[config.mk]
export PLATFORM = asap7
export DESIGN_NAME = encoder83_queue
export DESIGN_NICKNAME = d
export VERILOG_FILES = /design/src/rtl/encoder83_queue.sv
export SDC_FILE = /design/constraint.sdc
export NUM_CORES = 1
export LEC_CHECK = 0
export CORE_UTILIZATION = 55
export CORNER = BC
export DETAILED_ROUTE_END_ITERATION = 10
export DONT_BUFFER_PORTS = 1
export PLACE_DENSITY_LB_ADDON = 0.1
export SLEW_MARGIN = 10
export SYNTH_ARGS = -nofsm -noshare
export SYNTH_HDL_FRONTEND = slang
export SYNTH_SLANG_ARGS = --single-unit
[constraint.sdc]
# times in ps, capacitances in fF
create_clock -name clk -period 260 [get_ports clk]
set_input_delay 0 -clock clk [delete_from_list [all_inputs] [get_ports clk]]
set_output_delay 0 -clock clk [all_outputs]
set_load 1 [all_outputs]
[src/rtl/encoder83_queue.sv]
// Sequential 8-to-3 encoder. One-cycle request pulses on D are collected into a
// pending set and then issued one index at a time on a valid/ready handshake.
// Optional build macro: ROUND_ROBIN_EN selects rotating priority. Without it,
// the highest pending index is issued first.
module encoder83_queue (
  input  logic       clk,
  input  logic       reset,
  input  logic [7:0] D,
  input  logic       clr_ovr,
  input  logic       ready,
  output logic       valid,
  output logic [2:0] code,
  output logic [3:0] count,
  output logic       ovr
);

  typedef enum logic [0:0] {StIdle, StHold} state_e;

  state_e     state_q;
  logic [7:0] pending_q;
  logic [2:0] code_q;
  logic       ovr_q;

  logic       load;
  logic [2:0] sel_idx;
  logic [7:0] load_mask;

`ifdef ROUND_ROBIN_EN
  logic [2:0] rr_ptr_q;

  // Rotating search rr_ptr-1 down to rr_ptr. The loop runs from lowest to highest
  // priority, so the last hit is the winner.
  always_comb begin
    sel_idx = '0;
    for (int k = 8; k >= 1; k--) begin
      if (pending_q[rr_ptr_q - 3'(k)]) sel_idx = rr_ptr_q - 3'(k);
    end
  end

  // Remember the last loaded index so that the next search starts just below it.
  always_ff @(posedge clk) begin
    if (reset) begin
      rr_ptr_q <= '0;
    end else if (load) begin
      rr_ptr_q <= sel_idx;
    end
  end
`else
  // Fixed priority: the highest pending index wins (the last hit in ascending order).
  always_comb begin
    sel_idx = '0;
    for (int i = 0; i < 8; i++) begin
      if (pending_q[i]) sel_idx = 3'(i);
    end
  end
`endif

  // Load when the output slot is free or is being vacated this cycle. Only the
  // registered set takes part, so a pulse on D becomes eligible one cycle later.
  always_comb begin
    load      = ((state_q == StIdle) || ready) && (pending_q != 8'h00);
    load_mask = load ? (8'h01 << sel_idx) : 8'h00;
  end

  // Pending set: clear the loaded bit first, then merge new requests, so a
  // re-request in the load cycle stays pending.
  always_ff @(posedge clk) begin
    if (reset) begin
      pending_q <= '0;
    end else begin
      pending_q <= (pending_q & ~load_mask) | D;
    end
  end

  // Sticky overrun. Setting takes precedence over clearing in the same cycle.
  always_ff @(posedge clk) begin
    if (reset) begin
      ovr_q <= 1'b0;
    end else if ((D & pending_q & ~load_mask) != 8'h00) begin
      ovr_q <= 1'b1;
    end else if (clr_ovr) begin
      ovr_q <= 1'b0;
    end
  end

  // Output FSM. The code keeps its last value after the slot drains.
  always_ff @(posedge clk) begin
    if (reset) begin
      state_q <= StIdle;
      code_q  <= '0;
    end else begin
      unique case (state_q)
        StIdle: begin
          if (load) begin
            state_q <= StHold;
            code_q  <= sel_idx;
          end
        end
        StHold: begin
          if (ready) begin
            if (load) begin
              code_q <= sel_idx;
            end else begin
              state_q <= StIdle;
            end
          end
        end
        default: state_q <= StIdle;
      endcase
    end
  end

  // Population count of the pending register; an index already in code is excluded.
  always_comb begin
    count = '0;
    for (int i = 0; i < 8; i++) begin
      count = count + {3'b000, pending_q[i]};
    end
  end

  assign valid = (state_q == StHold);
  assign code  = code_q;
  assign ovr   = ovr_q;

endmodule

[asap7_excerpts/config.mk]
# Excerpt of asap7/config.mk
# A value set with ?= is a default, which the design's own settings replace.
export DONT_USE_CELLS          = *x1p*_ASAP7* *xp*_ASAP7*
export DONT_USE_CELLS          += SDF* ICG*
export IO_PLACER_H             ?= M4
export IO_PLACER_V             ?= M5
export PLACE_DENSITY ?= 0.60
export MIN_ROUTING_LAYER       ?= M2
export MIN_CLK_ROUTING_LAYER   ?= M4
export MAX_ROUTING_LAYER       ?= M7
[asap7_excerpts/tech.lef]
# Excerpt of asap7/lef/asap7_tech_1x_201209.lef
LAYER M2
  TYPE ROUTING ;
  DIRECTION HORIZONTAL ;
  WIDTH 0.018 ;
  PITCH 0.045 0.036 ;
END M2
LAYER M3
  TYPE ROUTING ;
  DIRECTION VERTICAL ;
  PITCH 0.036 ;
  WIDTH 0.018 ;
END M3
LAYER M4
  TYPE ROUTING ;
  DIRECTION HORIZONTAL ;
  PITCH 0.048 ;
  WIDTH 0.024 ;
END M4
LAYER M5
  TYPE ROUTING ;
  DIRECTION VERTICAL ;
  PITCH 0.048 ;
  WIDTH 0.024 ;
END M5
LAYER M6
  TYPE ROUTING ;
  DIRECTION HORIZONTAL ;
  PITCH 0.064 ;
  WIDTH 0.032 ;
END M6
LAYER M7
  TYPE ROUTING ;
  DIRECTION VERTICAL ;
  PITCH 0.064 ;
  WIDTH 0.032 ;
  TYPE ROUTING ;
  DIRECTION VERTICAL ;
END M7
# Excerpt of asap7/lef/asap7sc7p5t_28_R_1x_220121a.lef
SITE asap7sc7p5t
  CLASS CORE ;
  SIZE 0.054 BY 0.270 ;
END asap7sc7p5t
[asap7_excerpts/setRC.tcl]
# Excerpt of asap7/setRC.tcl
# Resistance in kohm and capacitance in fF, per um of wire. Final timing uses extracted values instead.
set_layer_rc -layer M2 -resistance 4.62311E-02 -capacitance 1.84542E-01
set_layer_rc -layer M3 -resistance 3.63251E-02 -capacitance 1.53955E-01
set_layer_rc -layer M4 -resistance 2.03083E-02 -capacitance 1.89434E-01
set_layer_rc -layer M5 -resistance 1.93005E-02 -capacitance 1.71593E-01
set_layer_rc -layer M6 -resistance 1.18619E-02 -capacitance 1.76146E-01
set_layer_rc -layer M7 -resistance 1.25311E-02 -capacitance 1.47030E-01
set_wire_rc -signal -resistance 3.23151E-02 -capacitance 1.73323E-01
set_wire_rc -clock -resistance 5.13971E-02 -capacitance 1.44549E-01
[asap7_excerpts/cells.lib]
/* Excerpt of the cell library that the flow read, with its values unchanged. It holds, for a
   selection of cell families, the type with the most total area after synthesis of run 1. Some
   cells of the worst setup path after synthesis of run 1 are included. Some of that path's arcs
   have their delay table, in full. Of an arc's conditions, only those that set its delay on the
   path are kept. The other tables are samples, cut to their first index points. All files have the
   units and conditions of the first. Other cells, attributes and tables are omitted. */
/* asap7/lib/NLDM/asap7sc7p5t_INVBUF_RVT_FF_nldm_220122.lib.gz */
library (asap7sc7p5t_INVBUF_RVT_FF_nldm_211120) {
  delay_model : table_lookup;
  capacitive_load_unit (1,ff);
  leakage_power_unit : "1pW";
  time_unit : "1ps";
  voltage_unit : "1V";
  input_threshold_pct_fall : 50;
  input_threshold_pct_rise : 50;
  nom_temperature : 0;
  nom_voltage : 0.77;
  output_threshold_pct_fall : 50;
  output_threshold_pct_rise : 50;
  slew_lower_threshold_pct_fall : 10;
  slew_lower_threshold_pct_rise : 10;
  slew_upper_threshold_pct_fall : 90;
  slew_upper_threshold_pct_rise : 90;
  operating_conditions (PVT_0P77V_0C) {
    process : 1;
    temperature : 0;
    voltage : 0.77;
  }
  cell (INVx1_ASAP7_75t_R) {
    area : 0.04374;
    leakage_power () {
      value : 32.6162;
    }
    pin (Y) {
      direction : output;
      function : "!A";
    }
    pin (A) {
      direction : input;
      capacitance : 0.683716;
      rise_capacitance : 0.683678;
      fall_capacitance : 0.683716;
    }
  }
}
/* asap7/lib/NLDM/asap7sc7p5t_OA_RVT_FF_nldm_211120.lib.gz */
library (asap7sc7p5t_OA_RVT_FF_nldm_211120) {
  power_lut_template (power_template_7x7_x1) {
    variable_1 : input_transition_time;
    variable_2 : total_output_net_capacitance;
  }
  cell (OA21x2_ASAP7_75t_R) {
    area : 0.10206;
    leakage_power () {
      value : 118.393;
    }
    pin (Y) {
      direction : output;
      function : "(A1 * B) + (A2 * B)";
      internal_power () {
        related_pin : "B";
        when : "(!A1 * A2)";
        rise_power (power_template_7x7_x1) {
          index_1 ("5, 10, 20");
          index_2 ("1.44, 2.88");
          values ( \
            "0.2211, 0.231332", \
            "0.215092, 0.224645", \
            "0.210249, 0.217085" \
          );
        }
      }
    }
    pin (A1) {
      direction : input;
      capacitance : 0.618357;
      rise_capacitance : 0.61012;
      fall_capacitance : 0.618357;
    }
    pin (A2) {
      direction : input;
      capacitance : 0.64849;
      rise_capacitance : 0.64849;
      fall_capacitance : 0.648421;
    }
    pin (B) {
      direction : input;
      capacitance : 0.636321;
      rise_capacitance : 0.636321;
      fall_capacitance : 0.629252;
    }
  }
}
/* asap7/lib/NLDM/asap7sc7p5t_SIMPLE_RVT_FF_nldm_211120.lib.gz */
library (asap7sc7p5t_SIMPLE_RVT_FF_nldm_250407) {
  lu_table_template (delay_template_7x7) {
    variable_1 : input_net_transition;
    variable_2 : total_output_net_capacitance;
  }
  cell (FAx1_ASAP7_75t_R) {
    area : 0.20412;
    pin (CON) {
      direction : output;
      function : "(!A * !B) + (!A * !CI) + (!B * !CI)";
    }
    pin (SN) {
      direction : output;
      function : "(A * B * !CI) + (A * !B * CI) + (!A * B * CI) + (!A * !B * !CI)";
      timing () {
        related_pin : "CI";
        timing_sense : positive_unate;
        timing_type : combinational;
        when : "(A * !B)";
        cell_rise (delay_template_7x7) {
          index_1 ("5, 10, 20, 40, 80, 160, 320");
          index_2 ("0.72, 1.44, 2.88, 5.76, 11.52, 23.04, 46.08");
          values ( \
            "25.2989, 34.1257, 51.5621, 86.2676, 155.573, 294.061, 571.145", \
            "26.6817, 35.5693, 53.0608, 87.8148, 157.111, 295.631, 572.343", \
            "29.3073, 38.3929, 56.0334, 90.845, 160.242, 298.621, 575.542", \
            "33.3729, 43.3917, 61.7854, 96.9287, 166.413, 304.866, 581.686", \
            "39.1157, 50.5266, 71.0617, 108.455, 178.766, 317.382, 594.239", \
            "46.3712, 59.7343, 83.8411, 126.162, 201.722, 342.329, 619.291", \
            "55.4028, 71.3028, 99.82, 149.57, 235.904, 388.049, 669.512" \
          );
        }
      }
    }
    pin (A) {
      direction : input;
      capacitance : 2.04328;
      rise_capacitance : 2.04328;
      fall_capacitance : 2.0414;
    }
    pin (B) {
      direction : input;
      capacitance : 2.24198;
      rise_capacitance : 2.23871;
      fall_capacitance : 2.24198;
    }
    pin (CI) {
      direction : input;
      capacitance : 1.65129;
      rise_capacitance : 1.64904;
      fall_capacitance : 1.65129;
    }
  }
  cell (XNOR2x2_ASAP7_75t_R) {
    area : 0.16038;
    pin (Y) {
      direction : output;
      function : "(A * B) + (!A * !B)";
      timing () {
        related_pin : "B";
        timing_sense : negative_unate;
        timing_type : combinational;
        when : "!A";
        cell_fall (delay_template_7x7) {
          index_1 ("5, 10, 20, 40, 80, 160, 320");
          index_2 ("1.44, 2.88, 5.76, 11.52, 23.04, 46.08, 92.16");
          values ( \
            "24.56, 27.1547, 31.4057, 38.8004, 52.5193, 79.3931, 132.907", \
            "25.7601, 28.3497, 32.6001, 39.9901, 53.7281, 80.5736, 134.113", \
            "27.6704, 30.2613, 34.5213, 41.9206, 55.6373, 82.525, 136.033", \
            "30.3133, 32.8804, 37.1038, 44.4967, 58.2212, 85.0833, 138.608", \
            "34.0129, 36.5606, 40.8017, 48.1692, 61.8567, 88.7215, 142.259", \
            "38.8308, 41.4018, 45.6585, 53.0398, 66.7461, 93.5975, 147.034", \
            "44.7823, 47.3656, 51.6344, 59.0338, 72.7726, 99.6366, 153.142" \
          );
        }
      }
    }
    pin (A) {
      direction : input;
      capacitance : 1.08224;
      rise_capacitance : 1.07583;
      fall_capacitance : 1.08224;
    }
    pin (B) {
      direction : input;
      capacitance : 1.01434;
      rise_capacitance : 1.01434;
      fall_capacitance : 0.918217;
    }
  }
}
/* asap7/lib/NLDM/asap7sc7p5t_SEQ_RVT_FF_nldm_220123.lib */
library (asap7sc7p5t_SEQ_RVT_FF_nldm_220123) {
  lu_table_template (delay_template_7x7) {
    variable_1 : input_net_transition;
    variable_2 : total_output_net_capacitance;
  }
  power_lut_template (passive_power_template_7x1) {
    variable_1 : input_transition_time;
  }
  cell (DFFHQNx1_ASAP7_75t_R) {
    area : 0.2916;
    leakage_power () {
      value : 150.698;
    }
    pin (QN) {
      direction : output;
      function : "IQN";
      timing () {
        related_pin : "CLK";
        timing_sense : non_unate;
        timing_type : rising_edge;
        cell_rise (delay_template_7x7) {
          index_1 ("5, 10, 20, 40, 80, 160, 320");
          index_2 ("0.72, 1.44, 2.88, 5.76, 11.52, 23.04, 46.08");
          values ( \
            "33.7549, 37.0862, 42.5329, 51.6495, 67.6078, 98.0141, 158.312", \
            "35.3278, 38.6193, 44.0722, 53.2093, 69.1807, 99.5755, 159.863", \
            "37.8917, 41.225, 46.6707, 55.7888, 71.7458, 102.15, 162.447", \
            "41.5975, 44.9369, 50.3807, 59.4977, 75.4545, 105.863, 166.15", \
            "46.4214, 49.7606, 55.2055, 64.3239, 80.2705, 110.691, 170.977", \
            "52.6827, 56.0193, 61.4665, 70.5944, 86.5556, 116.977, 177.287", \
            "60.1412, 63.481, 68.9239, 78.0464, 94.0076, 124.42, 184.711" \
          );
        }
      }
    }
    pin (CLK) {
      direction : input;
      capacitance : 0.52201;
      rise_capacitance : 0.517449;
      fall_capacitance : 0.52201;
      internal_power () {
        when : "(!D * !QN)";
        fall_power (passive_power_template_7x1) {
          index_1 ("5, 10");
          values ( \
            "0.729938, 0.724046" \
          );
        }
      }
    }
    pin (D) {
      direction : input;
      capacitance : 0.62135;
      rise_capacitance : 0.62135;
      fall_capacitance : 0.619256;
    }
    ff (IQN,IQNN) {
      clocked_on : "CLK";
      next_state : "!D";
    }
  }
}
Yosys cells after proc, flatten, opt, wreduce, memory -nomap -nowiden --
Index checks and enable logic that the tools add are counted.
Word-level totals: register bits 13, bits in latches 0, RAM bits 0, memory bits (read-only) 0, input bits 12, output and inout bits 9, word-level logic and storage cells 40, memories 0
Operators by class: $add $sub $neg 7, multiply operators 0, divide/modulo/power cells 0, magnitude comparators 0, equality and inequality tests 1, shift operators 1, mux-type cells 16, bitwise operators 6, reduce and logical (&&, ||, !) cells 5
Operator list (count):
- 8-bit bitwise AND | 3
- 3-bit 2-to-1 mux | 7
- 4-bit by 1-bit adder with 4-bit output | 4
- 8-bit nonzero test | 2
- 8-bit 2-to-1 mux | 1
- 8-bit inverter | 1
- 8-bit bitwise OR | 1
- 1-bit by 3-bit << shifter with 8-bit output, first input constant | 1
- 3-bit case mux with 2 select lines | 1
- 1-bit 2-to-1 mux | 5
- 3-bit by 1-bit adder with 4-bit output | 1
- 2-bit by 1-bit adder with 3-bit output | 1
- 1-bit by 1-bit adder with 2-bit output | 1
- 2-bit 2-to-1 mux | 1
- 2-bit inequality test, second input constant | 1
- 1-bit case mux with 2 select lines | 1
- 2-bit nonzero test | 1
- 1-bit logical AND | 1
- 1-bit logical OR | 1
- 1-bit inverter | 1

Longest topological paths before layout --
Gate-level depths: netlist of run 1.
depth in word-level cells 13, mapped depth 9, depth with buffers taken out 8

Worst setup path before layout of run 1 --
OpenSTA, ideal clock, no wires.
path kind reg2out, start point reg pending_q[3], end point out count[1], arrival time 278.1 ps, data required time 260.0 ps, path slack -18.1 ps, cell stages (with the launch flop) 8, path buffers 0, cell sequence DFFHQNx1 > FAx1 > FAx1 > INVx1 > FAx1 > OR2x2 > XNOR2x2 > XNOR2x2
Between the ends: cells in the longest elaborated chain, start to end 5
RTL lines:
- from (decl) | RTL line 20 | logic [7:0] pending_q;
- from (signal assigned) | RTL line 71 | pending_q <= (pending_q & ~load_mask) | D;
- 3-bit by 1-bit adder with 4-bit output | RTL line 117 | count = count + {3'b000, pending_q[i]};
- 4-bit by 1-bit adder with 4-bit output (4 in a row) | RTL line 117
- to (decl) | RTL line 13 | output logic [3:0] count,
Every way passes these cells.

Worst setup path after layout of run 1 --
start point reg pending_q[1], end point out count[1]
Between the ends: cells in the longest elaborated chain, start to end 7
RTL lines (RTL line):
- 1-bit by 1-bit adder with 2-bit output | 117
- 2-bit by 1-bit adder with 3-bit output | 117
- 3-bit by 1-bit adder with 4-bit output | 117
- 4-bit by 1-bit adder with 4-bit output (4 in a row) | 117
Every way passes these cells.

Cells and area after synthesis of run 1, for the excerpt's cell types --
Instances and area:
- DFFHQNx1 | count 13, area of all instances 3.791 um2
- OA21x2 | count 13, area of all instances 1.327 um2
- INVx1 | count 17, area of all instances 0.744 um2
- FAx1 | count 3, area of all instances 0.612 um2
- XNOR2x2 | count 3, area of all instances 0.481 um2
- other types (24) | count 46, area of all instances 5.161 um2
- total | count 95, area of all instances 12.116 um2

Cell delays on the worst setup path before layout of run 1 --
OpenSTA, ideal clock, no wires.
Launch: path kind reg2out, launch clock arrival 0.0 ps
Arc by arc:
- DFFHQNx1 | timing arc CLK->QN, transitions rise->rise, slew at the input 0.0 ps, fanout 5, output load 4.49 fF, cell delay 46.1 ps
- FAx1 | timing arc CI->SN, transitions rise->rise, slew at the input 34.9 ps, fanout 1, output load 1.65 fF, cell delay 44.8 ps
- FAx1 | timing arc CI->CON, transitions rise->fall, slew at the input 43.2 ps, fanout 4, output load 3.48 fF, cell delay 33.7 ps
- FAx1 | timing arc CON->SN, transitions fall->rise, slew at the input 46.8 ps, fanout 1, output load 0.68 fF, cell delay 17.3 ps
- INVx1 | timing arc A->Y, transitions rise->fall, slew at the input 29.0 ps, fanout 1, output load 1.65 fF, cell delay 12.2 ps
- FAx1 | timing arc CI->CON, transitions fall->rise, slew at the input 14.9 ps, fanout 4, output load 3.58 fF, cell delay 31.6 ps
- FAx1 | timing arc CON->SN, transitions rise->fall, slew at the input 56.7 ps, fanout 2, output load 1.65 fF, cell delay 20.9 ps
- OR2x2 | timing arc B->Y, transitions fall->fall, slew at the input 32.5 ps, fanout 3, output load 2.64 fF, cell delay 25.7 ps
- XNOR2x2 | timing arc A->Y, transitions fall->rise, slew at the input 11.6 ps, fanout 1, output load 1.01 fF, cell delay 21.6 ps
- XNOR2x2 | timing arc B->Y, transitions rise->fall, slew at the input 7.7 ps, fanout 1, output load 1.00 fF, cell delay 24.4 ps
End of the path: arrival time 278.1 ps, data required time 260.0 ps, path slack -18.1 ps

==> results of run 1 <==
metrics by stage:
stage / util / hold slack, ps
5_1_grt: 0.751 / 3.42
4_1_cts: 0.751 / 2.96
6_report: 0.751 / 2.82
2_1_floorplan: - / -5.27
3_3_place_gp: 0.633 / -4.93
3_5_place_dp: 0.633 / -4.98
cells in the final DEF, fill, tap and decap left out:
| cell type | netlist | routed |
|---|---|---|
| NAND2x1 | 3 | 3 |
| XNOR2x2 | 3 | 3 |
| DFFHQNx1 | 13 | 12 |
| AO32x1 | 1 | 1 |
| INVx1 | 17 | 17 |
| AO221x2 | 1 | 1 |
| OA31x2 | 1 | 1 |
| AND3x2 | 1 | 1 |
| AOI211x1 | 2 | 2 |
| AND2x2 | 4 | 4 |
| NOR2x1 | 5 | 5 |
| BUFx2 | 0 | 32 |
| XOR2x2 | 1 | 1 |
| AOI21x1 | 4 | 4 |
| FAx1 | 3 | 3 |
| AND3x1 | 2 | 2 |
| NAND2x2 | 1 | 1 |
| MAJx2 | 1 | 1 |
| BUFx3 | 1 | 9 |
| AND2x4 | 1 | 1 |
| OR4x1 | 1 | 1 |
| OA211x2 | 6 | 6 |
| OR3x1 | 1 | 1 |
| OA21x2 | 13 | 13 |
| OAI22x1 | 1 | 1 |
| OR2x2 | 2 | 2 |
| DFFHQNx2 | 0 | 1 |
| AND4x2 | 1 | 1 |
| OR2x4 | 1 | 1 |
| AO21x1 | 3 | 3 |
layout make-up:
cell class | count | area (um^2)
tap | 34 | 0.991
clock buffer | 4 | 0.292
multi-input combinational | 63 | 7.35
fill | 110 | 5.31
timing repair buffer | 37 | 2.83
sequential | 13 | 3.81
inverter | 17 | 0.744
cells by family (layout without fill, tap and decap cells):
group | Yosys count | in the layout | share of synthesized area
AND/OR/NAND/NOR | 23 | 23 | 0.183
flip-flops | 13 | 13 | 0.313
XOR/XNOR | 4 | 4 | 0.0529
AO/OA/AOI/OAI | 32 | 32 | 0.309
adder cells (fa/ha/maj) | 4 | 4 | 0.0614
buffers and inverters | 19 | 58 | 0.0806
critical path: stages, from the launching register on:
cell      delay (ps)
DFFHQNx1          47
FAx1              47
FAx1              37
INVx1             14
FAx1              38
OR2x2             25
XNOR2x2           22
XNOR2x2           25
timing repair:
| item | 4_1_cts | 5_1_grt |
|---|---|---|
| gates cloned | 0 | 0 |
| hold endpoints to repair | 12 | 0 |
| resized for setup | 0 | 0 |
| setup buffers | 2 | 1 |
| pin swaps | 6 | 7 |
| setup endpoints to repair | 4 | 4 |
| hold buffers | 28 | 0 |
flip-flops by register name, indices dropped and copies added, names as in the netlist:
name and flops:
pending_q 8, valid 1, ovr 1, code 3
power breakdown:
part	total, uW	switching [uW]	internal (uW)
clock	46.2	25.7	20.5
combinational	109	44.8	63.9
sequential	87.4	5.77	81.7
total	242	76.3	166
how the worst min path moves through the flow:
stage                   endpoint  cells past startpoint   from  slack, ps
floorplan           pending_q[0]                      1  reset         -5
global placement           valid                      1  reset         -5
detailed placement         valid                      1  reset         -5
CTS                      code[2]                      4  ready          3
global route        pending_q[7]                      4   D[7]          3
finish                   code[2]                      4  ready          3
per-layer routing:
layer	vias to the layer above	global-route usage	part of all wire
M6	0	0	0
M1	393	-	-
M7	-	0	0
M4	13	0.0292	0.10
M2	524	0.146	0.39
M3	46	0.139	0.45
M5	0	0.0279	0.052
==> metrics.txt, run 1 <==
Die ar.=44.8 um^2; Setup Total Neg Slack=-59.3 ps; Critical Path Sink Type=primary output; CP Capture Point=count[1]; # H-tree levels=1; r2r startpoint=pending_q[3]; Worst Skew=1.96 ps; synth warn=1; Synth top cells by count=INVx1 (17), DFFHQNx1 (13), OA21x2 (13); Synth top area share=0.313; Place WS=-12.7 ps; CP Class=reg2out; ys async rst share=0; pin count of the biggest net entering global routing=12; routed length per placed instance=1.38 um; overall global routing resource usage=0.0699; failing checks=setup timing; setup ws final=-25.2 ps; final wirelength=231 um; leakage power=0.00975 uW; Starting DRT DRC Count=18; CTS Root Cell=BUFx2; Reg clk slew, reported paths=18 ps; Initial Utilization=0.568; RSZ-0062 raised after global routing=yes; CTS tree=built; area post-placement=13.5 um^2; port buffer count=0; area of the core=21.3 um^2; Crit Path Max Fanout=3; count of cell types in the netlist=29; Synth area leader=DFFHQNx1; final setup fails=3; syn_area_per_cell=0.128 um^2; M2 Wirelength=91 um; ys flop type=DFFHQNx1; GP Congestion=0.514; Placed Cells incl. Taps=134; Max clock buf depth=2; reg2reg end=pending_q[2]; Skew-Pair Late Insertion Delay=31 ps; status=complete, but fails checks; Die Width=6.69 um; non-filler instance count after layout=168; M3 WL=103 um; min-delay worst type=in2reg; Max-cap violations=0; # diodes=0; clock buffer count from CTS=3; final instance area=16.0 um^2; number of cells on the worst reg-to-reg path=7; nets@finish=150; Pre-antenna DRT Iters=2; final hold vios=0; vias=976; io pins=21; M4 wire len=23 um; remaining global-route overflow=0; Final min period=285 ps; Syn Inst Count=95; reg-to-reg slack, setup=82 ps; Final period util=1.10; DP Wirelength=170 um; synthesized area=12.1 um^2; vias in the first global route=983; Critical Path Start Type=flip-flop; Post-DRT Antenna Nets=0; DIE HEIGHT=6.69 um; fraction of layout cells with a size suffix above 1=0.590; row cnt=17; synth top area cells=DFFHQNx1 (31%), OA21x2 (11%), INVx1 (6.1%); Synthesized Nets=110; Fmax=3510 MHz; Rel. slew slack=0.831; global-route wire length before repair=392 um; PwrDens=15100 nW/um^2; synthesized flop and latch total=13; Max IR drop VDD=5.15 mV; Tightest Pin Transition=54.1 ps; count of pins over their slew limit=0; CP Data Required Time=260 ps; register area share after synthesis=0.313; DR vias/cell=5.81; # DRC=0; Critical Path Start=pending_q[1]; total power=242 uW; most frequent cell after synthesis=INVx1; Area Growth Syn to Fin=32.1%; Clock Sinks=13; CP arrival=285 ps
Power figures use the tool's default switching activity.
==> inputs of run 2 (changes only) <==
- CORE_UTILIZATION: 55 -> 56
- clock period: 260 -> 330 ps (I/O delays scaled with it)
==> run 2 against run 1 <==
Against the previous run: the run now ends clean; sequential cell count unchanged; via count decreased by 5.1%; worst hold slack improved by 0.50 ps; routed wire length increased by 1.3%; utilization increased by 1.7 points; clock skew increased by 0.17 ps; sequential share of layout area increased by 1.1 points; combinational power decreased by 31%; non-clock buffer count decreased by 8; first-iteration DRC count decreased by 67%; setup slack improved by 42 ps; power decreased by 25%; largest power group unchanged.
==> metrics.txt, run 2 (synthesis results as in run 1) <==
overall global routing resource usage=0.0716; switching share of power=0.323; Rel. slew slack=0.813; global-route wire length before repair=386 um; RSZ-0062 raised after global routing=no; port buffer count=0; Max clock buf depth=2; Worst Skew=2.13 ps; Clk pwr share=0.203; remaining global-route overflow=0; M3 usage=0.148; row cnt=16; r2r startpoint=pending_q[5]; setup ws final=16.9 ps; Crit Path Max Fanout=5; Gate power share=0.413; Critical Path Sink Type=primary output; Sw Pwr=58.9 uW; CTS Root Cell=BUFx2; Place WS=37.6 ps; reg2reg end=pending_q[2]; Buf/Inv on CP=1; min-delay src=ready; max FFs per register=8; # DRC=0; Critical Path Start=pending_q[3]; CP Class=reg2out; most numerous cell on the critical path=FAx1; Die Width=6.65 um; non-filler instance count after layout=158; Top Usage Layer GRT=M3; Tightest Pin Transition=59.8 ps; Starting DRT DRC Count=6; post-CTS sizing=0; min-delay worst type=in2reg; part of the power in registers=0.384; Fmax=3190 MHz; DP Wirelength=167 um; Skew-Pair Late Insertion Delay=31 ps; CP Depth=7; clock buffer count from CTS=3; Post-DRT Antenna Nets=0; area of the core=19.8 um^2; final hold vios=0; number of cells on the worst reg-to-reg path=6; reg-to-reg slack, setup=155 ps; leakage power=0.00900 uW; status=finished clean; CP Data Required Time=330 ps; Max-cap violations=0; CP Capture Point=count[1]; routed length per placed instance=1.48 um; io pins=21; CTS tree=built; fraction of layout cells with a size suffix above 1=0.556; Top reg by flops=pending_q; M4 usage=0.0330; Reg clk slew, reported paths=19 ps; Max IR drop VDD=3.86 mV; Final min period=313 ps; Clock Sinks=13; Critical Path Start Type=flip-flop; Area Growth Syn to Fin=25.8%; M2 usage=0.138; Placed Cells incl. Taps=125; vias=926; nets@finish=142; Setup Total Neg Slack=0 ps; final wirelength=234 um; # diodes=0; most frequent cells in the layout=BUFx2 (32), INVx1 (17), OA21x2 (13), DFFHQNx1 (13), OA211x2 (6); Int Power=123 uW; Pre-antenna DRT Iters=2; final core utilization=0.768; DR vias/cell=5.86; count of pins over their slew limit=0; GP Congestion=0.498; DIE HEIGHT=6.65 um; Final period util=0.949; Die ar.=44.2 um^2; CP max stage cell=FAx1; pin count of the biggest net entering global routing=12; CP arrival=313 ps; final setup fails=0; PwrDens=12000 nW/um^2; Critical Path, Cell by Cell=FAx1 > FAx1 > INVx1 > FAx1 > OR2x2 > XNOR2x2 > XNOR2x2; most common cell after layout, fill and taps aside=BUFx2; Top delay family on crit path=adder cells; Initial Utilization=0.611; # H-tree levels=1; vias in the first global route=912; CP max stage delay=55 ps
## run 2: worst min-delay path by stage
stage	depth (start not counted)	slack [ps]	to
floorplan	1	-5	pending_q[0]
global placement	1	-5	valid
detailed placement	1	-5	valid
CTS	4	3	code[2]
global route	4	2	pending_q[7]
finish	4	3	code[2]
## run 2: power by group through the flow
stage	Combinational [uW]	Sequential, uW	Clock, uW
floorplan	63.4	70.8	0
global placement	65.3	71.9	0
detailed placement	65.9	71.9	0
CTS	74.4	70.1	36.6
global route	78.8	70.4	38.6
finish	75.3	70.0	36.9
## run 2: final cells by class
cell class / instances / area [um^2]
multi-input combinational: 63 / 7.35
fill: 100 / 4.59
sequential: 13 / 3.79
timing repair buffer: 29 / 2.13
tap: 32 / 0.933
inverter: 17 / 0.744
clock buffer: 4 / 0.292
## run 2: repair_timing
item | 4_1_cts | 5_1_grt
hold endpoints to repair | 12 | 0
hold buffers | 28 | 0
endpoints found under the setup margin | 0 | 3
setup buffers | 0 | 1
## run 2: stage by stage
stage	power, uW	instance area [um^2]	hold slack, ps
6_report	182	15.2	3.32
5_1_grt	188	15.2	2.45
4_1_cts	181	15.1	2.90
3_5_place_dp	138	12.8	-4.94
3_3_place_gp	137	12.8	-4.97
2_1_floorplan	134	12.1	-5.27
## run 2: tightest hold or removal path: cells and delay by family
family / cells / cell delay [ps]
simple gates: 2 / 27
compound gates: 1 / 8
buf+inv: 1 / 11
## run 2: metal layers
layer / part of all wire / routed length [um] / up-vias
M4: 0.12 / 27 / 12
M2: 0.35 / 81 / 486
M6: 0 / 0 / 0
M5: 0.047 / 11 / 0
M7: 0 / 0 / -
M3: 0.49 / 114 / 52
M1: - / - / 376
